==> src/rtl/cb_shreg_pkg.sv <==
// -----------------------------------------------------------------------------
// cb_shreg_pkg
// Shared constants for the parameterised shift register: the 3-bit operation
// encodings and a helper that classifies an operation as a shifting one
// (those are the operations that advance the shift counter).
// -----------------------------------------------------------------------------
package cb_shreg_pkg;

  localparam logic [2:0] MODE_HOLD  = 3'b000;
  localparam logic [2:0] MODE_LOAD  = 3'b001;
  localparam logic [2:0] MODE_SHL   = 3'b010;
  localparam logic [2:0] MODE_SHR   = 3'b011;
  localparam logic [2:0] MODE_ROTL  = 3'b100;
  localparam logic [2:0] MODE_ROTR  = 3'b101;
  localparam logic [2:0] MODE_ASHR  = 3'b110;
  localparam logic [2:0] MODE_CLEAR = 3'b111;

  // True for every operation that moves bits through the register.
  function automatic logic is_shift_mode(input logic [2:0] mode);
    logic res;
    case (mode)
      MODE_SHL, MODE_SHR, MODE_ROTL, MODE_ROTR, MODE_ASHR: res = 1'b1;
      default:                                             res = 1'b0;
    endcase
    return res;
  endfunction

  // True for the operations that restart the shift count.
  function automatic logic is_restart_mode(input logic [2:0] mode);
    logic res;
    case (mode)
      MODE_LOAD, MODE_CLEAR: res = 1'b1;
      default:               res = 1'b0;
    endcase
    return res;
  endfunction

endpackage

==> src/rtl/cb_sat_cnt.sv <==
// -----------------------------------------------------------------------------
// cb_sat_cnt
// Saturating shift counter with a one-cycle completion pulse.
// Ports:
//   clk_i    clock, rising edge
//   rst_i    synchronous active-high reset (count 0, no pulse)
//   en_i     enable; when low the count holds and the pulse is 0
//   clr_i    restart the count at 0 (wins over inc_i)
//   inc_i    advance the count, saturating at MAX
//   cnt_o    current count, clog2(MAX+1) bits
//   done_o   1 for the single cycle in which the count has just reached MAX
// -----------------------------------------------------------------------------
module cb_sat_cnt #(
  parameter int MAX = 8
) (
  input  logic                         clk_i,
  input  logic                         rst_i,
  input  logic                         en_i,
  input  logic                         clr_i,
  input  logic                         inc_i,
  output logic [$clog2(MAX+1)-1:0]     cnt_o,
  output logic                         done_o
);

  localparam int CW = $clog2(MAX + 1);
  localparam logic [CW-1:0] MAX_C    = CW'(MAX);
  localparam logic [CW-1:0] MAX_M1_C = CW'(MAX - 1);
  localparam logic [CW-1:0] ONE_C    = CW'(1);

  logic [CW-1:0] cnt_q, cnt_d;
  logic          done_q, done_d;

  // Next count and pulse; the pulse only fires on the step into MAX, so a
  // saturated counter never re-fires and a restart suppresses it.
  always_comb begin
    cnt_d  = cnt_q;
    done_d = 1'b0;
    if (en_i) begin
      if (clr_i) begin
        cnt_d = '0;
      end else if (inc_i) begin
        if (cnt_q != MAX_C) begin
          cnt_d  = cnt_q + ONE_C;
          done_d = (cnt_q == MAX_M1_C);
        end else begin
          cnt_d = cnt_q;
        end
      end else begin
        cnt_d = cnt_q;
      end
    end else begin
      cnt_d = cnt_q;
    end
  end

  // Count and pulse registers with synchronous reset.
  always_ff @(posedge clk_i) begin
    if (rst_i) begin
      cnt_q  <= '0;
      done_q <= 1'b0;
    end else begin
      cnt_q  <= cnt_d;
      done_q <= done_d;
    end
  end

  assign cnt_o  = cnt_q;
  assign done_o = done_q;

endmodule

==> src/rtl/cb_shift_reg_param.sv <==
// -----------------------------------------------------------------------------
// cb_shift_reg_param
// Parameterised multi-mode shift register (hold/load/shift/rotate/arith-shift/
// clear) with a saturating shift counter and completion pulse.
// Ports:
//   clk      clock, rising edge
//   rst      synchronous active-high reset: q=RST_VAL, cnt=0, done=0
//   en       operation enable; when low everything holds and done is 0
//   mode     operation select (see cb_shreg_pkg)
//   d        parallel load data
//   sin      serial input for SHL/SHR
//   q        registered contents
//   msb_out  q[WIDTH-1]
//   lsb_out  q[0]
//   cnt      shifts since the last LOAD/CLEAR, saturating at WIDTH
//   done     one-cycle pulse when cnt has just reached WIDTH
// -----------------------------------------------------------------------------
module cb_shift_reg_param
  import cb_shreg_pkg::*;
#(
  parameter int               WIDTH   = 8,
  parameter logic [WIDTH-1:0] RST_VAL = '0
) (
  input  logic                         clk,
  input  logic                         rst,
  input  logic                         en,
  input  logic [2:0]                   mode,
  input  logic [WIDTH-1:0]             d,
  input  logic                         sin,
  output logic [WIDTH-1:0]             q,
  output logic                         msb_out,
  output logic                         lsb_out,
  output logic [$clog2(WIDTH+1)-1:0]   cnt,
  output logic                         done
);

  logic [WIDTH-1:0] q_q, q_d;
  logic             inc_s;
  logic             clr_s;

  // Next register value for the selected operation.
  always_comb begin
    q_d = q_q;
    if (en) begin
      case (mode)
        MODE_HOLD:  q_d = q_q;
        MODE_LOAD:  q_d = d;
        MODE_SHL:   q_d = {q_q[WIDTH-2:0], sin};
        MODE_SHR:   q_d = {sin, q_q[WIDTH-1:1]};
        MODE_ROTL:  q_d = {q_q[WIDTH-2:0], q_q[WIDTH-1]};
        MODE_ROTR:  q_d = {q_q[0], q_q[WIDTH-1:1]};
        MODE_ASHR:  q_d = {q_q[WIDTH-1], q_q[WIDTH-1:1]};
        MODE_CLEAR: q_d = RST_VAL;
        default:    q_d = q_q;
      endcase
    end else begin
      q_d = q_q;
    end
  end

  // Data register with synchronous reset.
  always_ff @(posedge clk) begin
    if (rst) begin
      q_q <= RST_VAL;
    end else begin
      q_q <= q_d;
    end
  end

  assign inc_s = is_shift_mode(mode);
  assign clr_s = is_restart_mode(mode);

  cb_sat_cnt #(
    .MAX (WIDTH)
  ) u_sat_cnt (
    .clk_i  (clk),
    .rst_i  (rst),
    .en_i   (en),
    .clr_i  (clr_s),
    .inc_i  (inc_s),
    .cnt_o  (cnt),
    .done_o (done)
  );

  assign q       = q_q;
  assign msb_out = q_q[WIDTH-1];
  assign lsb_out = q_q[0];

endmodule

==> config.mk <==
export PLATFORM = ihp-sg13g2
export DESIGN_NAME = cb_shift_reg_param
export DESIGN_NICKNAME = d
export VERILOG_FILES = /design/src/rtl/cb_shreg_pkg.sv /design/src/rtl/cb_sat_cnt.sv /design/src/rtl/cb_shift_reg_param.sv
export SDC_FILE = /design/constraint.sdc
export NUM_CORES = 1
export LEC_CHECK = 0
export BUFFER_PORTS_ARGS = -buffer_cell sg13g2_buf_2
export CAP_MARGIN = 15
export CORE_MARGIN = 18
export CORE_UTILIZATION = 35
export CTS_CLUSTER_SIZE = 8
export DETAILED_ROUTE_END_ITERATION = 7
export PLACE_DENSITY = 0.68
export SETUP_SLACK_MARGIN = 0.4
export SYNTH_ARGS = -nofsm -noshare
export SYNTH_HDL_FRONTEND = slang
export SYNTH_HIERARCHICAL = 1
export SYNTH_SLANG_ARGS = --single-unit
==> constraint.sdc <==
create_clock -name clk -period 2.2 [get_ports clk]
set_input_delay 0.44 -clock clk [delete_from_list [all_inputs] [get_ports clk]]
set_output_delay 0.44 -clock clk [all_outputs]
set_load 0.1 [all_outputs]
Word-level counts from Yosys, hierarchy flattened:

Index checks and enable logic that the tools add are counted.
W data, S select, Z words.

* add/sub/neg operators: 1
* equality and inequality tests: 9
* mux-type cells: 6
* bitwise logic cells: 5
* reduce and logical (&&, ||, !) cells: 9

Operator list (count)
* $pmux W8 S7: 1
* $eq A3 B3 Y1 const B: 4
* $mux W4: 3
* $reduce_or A5 Y1: 2
* $eq A3 B2 Y1 const B: 2
* $reduce_and A3 Y1: 2
* $not A1 Y1: 5
* $add A4 B1 Y4 const B: 1
* $eq A4 B3 Y1 const B: 1
* $ne A4 B4 Y1 const B: 1
* $reduce_bool A2 Y1: 2
* $eq A3 B1 Y1 const B: 1
* $logic_not A3 Y1: 1
* $mux W1: 2
* $reduce_and A2 Y1: 1
* $reduce_or A2 Y1: 1

* flip-flop bits (word level): 13
* input port bits: 15
* output and inout port bits: 15
* word-level logic and storage cells: 34

Logic depth before layout (Yosys ltp):

* word-level depth: 5
* gate-level depth with buffers: 6
* mapped depth without buffers: 6

By module:

The synthesis kept the hierarchy.

Modules (own cells, without submodules)
* cb_shift_reg_param: instances 1, cells each 65, area an instance 963.4 um^2, seq. area each 391.9 um^2
* cb_sat_cnt: instances 1, cells each 31, area an instance 486.1 um^2, seq. area each 244.9 um^2

Worst setup path after synthesis:

OpenSTA, ideal clock, no wires.

* path kind: register to output
* start: register q_q[7] (netlist: q[7])
* end: output port q[7]
* arrival time: 896 ps
* data required time: 1760 ps
* path slack: 864 ps
* cell stages (with the launch flop): 2
* buffers on the path: 1
* path through: dfrbpq_1 > buf_1

RTL lines
* start: declaration: line cb_shift_reg_param.sv:37 `logic [WIDTH-1:0] q_q, q_d;`
* start signal: assignment: line cb_shift_reg_param.sv:66 `q_q <= q_d;`
* end: declaration: line cb_shift_reg_param.sv:30 `output logic [WIDTH-1:0] q,`

No word-level cell between the ends.

Worst setup path in the final report:

* start: input port mode[1]
* end: register q_q[1] (netlist: q[1])

* word-level cells in the longest chain between the ends: 3
* elaborated cells between the ends (all ways): 11
* those cells by class: eq/ne: 7; mux: 1; bitwise: 1; reduce/logical: 2

RTL lines
* start: declaration: line cb_shift_reg_param.sv:27 `input logic [2:0] mode,`
* branches (longest 3 deep; another with $pmux W8 S7)

Several ways; the timed one is not identified.
A chain may end at the register's enable or synchronous reset.

==> flow_metrics.tcl <==
set metrics [dict create \
    outcome "completed" \
    switchingPower_uw 152 \
    grt_overflow 0 \
    dr.pass1.iters 4 \
    die_x_um 100 \
    worstSkewPairLatency_ns 0.18 \
    synthCells 96 \
    synthFlopType "dfrbpq_1" \
    place_inst 136 \
    grt_pass1_vias 818 \
    synth.most_common_cell "a221oi_1" \
    drv_fanout 0 \
    start_util 0.375 \
    synth-seq-cells 13 \
    drive_gt1_frac 0.257 \
    dpl-instance-area_mm2 0.00179 \
    hold_viol_final 0 \
    core_area_mm2 0.00386 \
    post_cts.resized_instances 0 \
    slew_headroom 0.866 \
    cpPeakStageDelay_ns 0.28 \
    tightest_slew_ns 0.335 \
    cts_hold_buf 0 \
    reg2reg_from "u_sat_cnt/cnt_o[0]" \
    root_buffer "buf_2" \
    cp_num_cells 6 \
    cp-start-kind "input port" \
    grt_max_degree 9 \
    p_comb_frac 0.230 \
    totalWireLength_um 3050 \
    grt_antenna_before_repair 0 \
    setup_violations 0 \
    crit_arrival_ns 1.38 \
    synth_top_area_cell "dfrbpq_1" \
    post-cts-setup-buffers 0 \
    num_antenna_cells 0 \
    syn_area_per_cell_um2 15.1 \
    fin_area_mm2 0.00182 \
    crit_slowest_cell "o21ai_1" \
    hpwl_um 2440 \
    post-synth-top-area-fraction 0.439 \
    num_rows 16 \
    worstSetupPathType "in2reg" \
    wl_per_cell_um 21.8 \
    fin_skew_ns 0.00956 \
    peakVddDrop_mv 1.60 \
    grt_pass1_wl_um 4720 \
    fmax_mhz 749 \
    slew_viol_final 0 \
    vias_per_cell 5.88 \
    cts_buffers 3 \
    reg2regPathDepth 4 \
    fin_cells 140 \
    hold_class "reg2reg" \
    port_buffers 29 \
    crit_fanout 7 \
    fill_cells 244 \
    power_uw 546 \
    path_delay_family "compound AO/OA/AOI/OAI gates" \
    drcViolationCount 0 \
    taps 0 \
    p_seq_frac 0.623 \
    cp_common_cell "a221oi_1" \
    max-cap-violations 0 \
    initialDrtViolationCount 62 \
    p_int_uw 394 \
    dieHeight_um 100 \
    fin_tns_setup_ns 0 \
    synth_common_cells "a221oi_1, dfrbpq_1, inv_1, nor2_1, nand2_1" \
    nNetsFinal 156 \
    yosysSeqAreaShare 0.439 \
    holdPathStages 2 \
    grt_use_total 0.0445 \
    cts_tree "built" \
    required_ns 2.24 \
    fin_crit_ns 1.33 \
    worstPathCellList "buf_2 -> or2_1 -> o21ai_1 -> buf_1 -> a221oi_1 -> a221oi_1" \
    htreeDepth 1 \
    min-delay-start "q[6]" \
    via_count 823 \
    leakage_uw 0.133 \
    switching_share 0.278 \
    startpoint "mode[1]" \
    die_area_mm2 0.0101 \
    yosys_warnings 4 \
    crit_buf_inv 2 \
    syn_area_mm2 0.00145 \
    area_delta_synth_final_pct 25.4 \
    p_per_area_mw_per_mm2 300 \
    clock-sinks 13 \
    endpoint_kind "flop" \
    clk_pin_slew_worst_paths_ns 0.08 \
    antenna_left 0 \
    layout_worst_path_cycle_share 0.607 \
    synth_cell_type_count 26 \
    rsz0062_at_grt "false" \
    gp_congestion 0.491 \
    ys_top_cells_by_area "dfrbpq_1, a221oi_1, nor2_1, inv_1, a22oi_1" \
    p_clk_frac 0.148 \
    clk_path_buf_depth 2 \
    pin_count 30 \
]
-- power by group through the flow --
stage	sequential [uW]	combinational [uW]	clock (uW)
floorplan	389	49.2	0
global placement	347	124	0
detailed placement	347	125	0
CTS	340	125	84.7
global route	340	134	95.1
finish	340	125	80.5
-- stage by stage --
stage	utilization	worst slack (ns)	hold WS, ns
finish	0.471	0.866	0.326
global route	0.471	0.848	0.349
CTS	0.471	0.887	0.332
detailed placement	0.462	0.695	0.307
global placement	0.462	0.766	0.308
floorplan	-	0.864	0.493
-- worst reg2reg max path: cells and delay by family (launching register included) --
family          cells  stage delay (ns)
simple gates        2             0.31
flops               1             0.25
compound gates      2             0.14
-- cell usage in the layout, fill, tap and decap left out --
cell type  count
a21oi_1        5
a221oi_1      14
a22oi_1        5
and2_1         2
and3_1         1
buf_1          3
buf_2         32
dfrbpq_1      13
inv_1         12
mux2_1         1
mux2_2         1
nand2_1        7
nand2b_1       2
nand2b_2       1
nand3_1        1
nand4_1        1
nor2_1        10
nor2_2         1
nor2b_1        4
nor3_1         1
nor3_2         1
nor4_1         1
o21ai_1        5
or2_1          2
tiehi         13
xor2_1         1
-- registers in the layout, indices dropped and copies added, names as in the netlist --
register,flops
q,8
u_sat_cnt/done_o,1
u_sat_cnt/cnt_o,4
-- cell type report --
cell class                      instances  area (um2)  area share
Inverter                               11        59.9      0.0329
Clock inverter                          1        5.44     0.00299
Tie cell                               13        94.3      0.0519
Clock buffer                            3        27.2      0.0150
Timing Repair Buffer                   32         285       0.157
Multi-Input combinational cell         67         709       0.390
Sequential cell                        13         637       0.350
-- routing by layer --
layer   wire length (um)  up-vias  share of wire  global-route usage
Metal1                 -      433              -                   -
Metal2              1720      374           0.56               0.123
Metal3              1260       16           0.41              0.0622
Metal4                77        0          0.025                   0
Metal5                 0        -              0                   0
-- logic make-up (layout without fill, tap and decap cells) --
family,Yosys count,count (layout),share of synthesized area
XOR/XNOR,1,1,0.0100
flip-flops,13,13,0.439
buffers and inverters,14,47,0.0613
AO/OA/AOI/OAI,29,29,0.240
multiplexers,2,2,0.0263
AND/OR/NAND/NOR,35,35,0.213
other,2,13,0.0100
-- final timing paths --
check	end	slack (ns)
hold / removal	q[5]	0.33
hold reg to reg	q[5]	0.33
setup reg to reg	u_sat_cnt/cnt_o[3]	1.39
setup / recovery	q[1]	0.87
No activity file was read; power rests on OpenSTA's default activity.
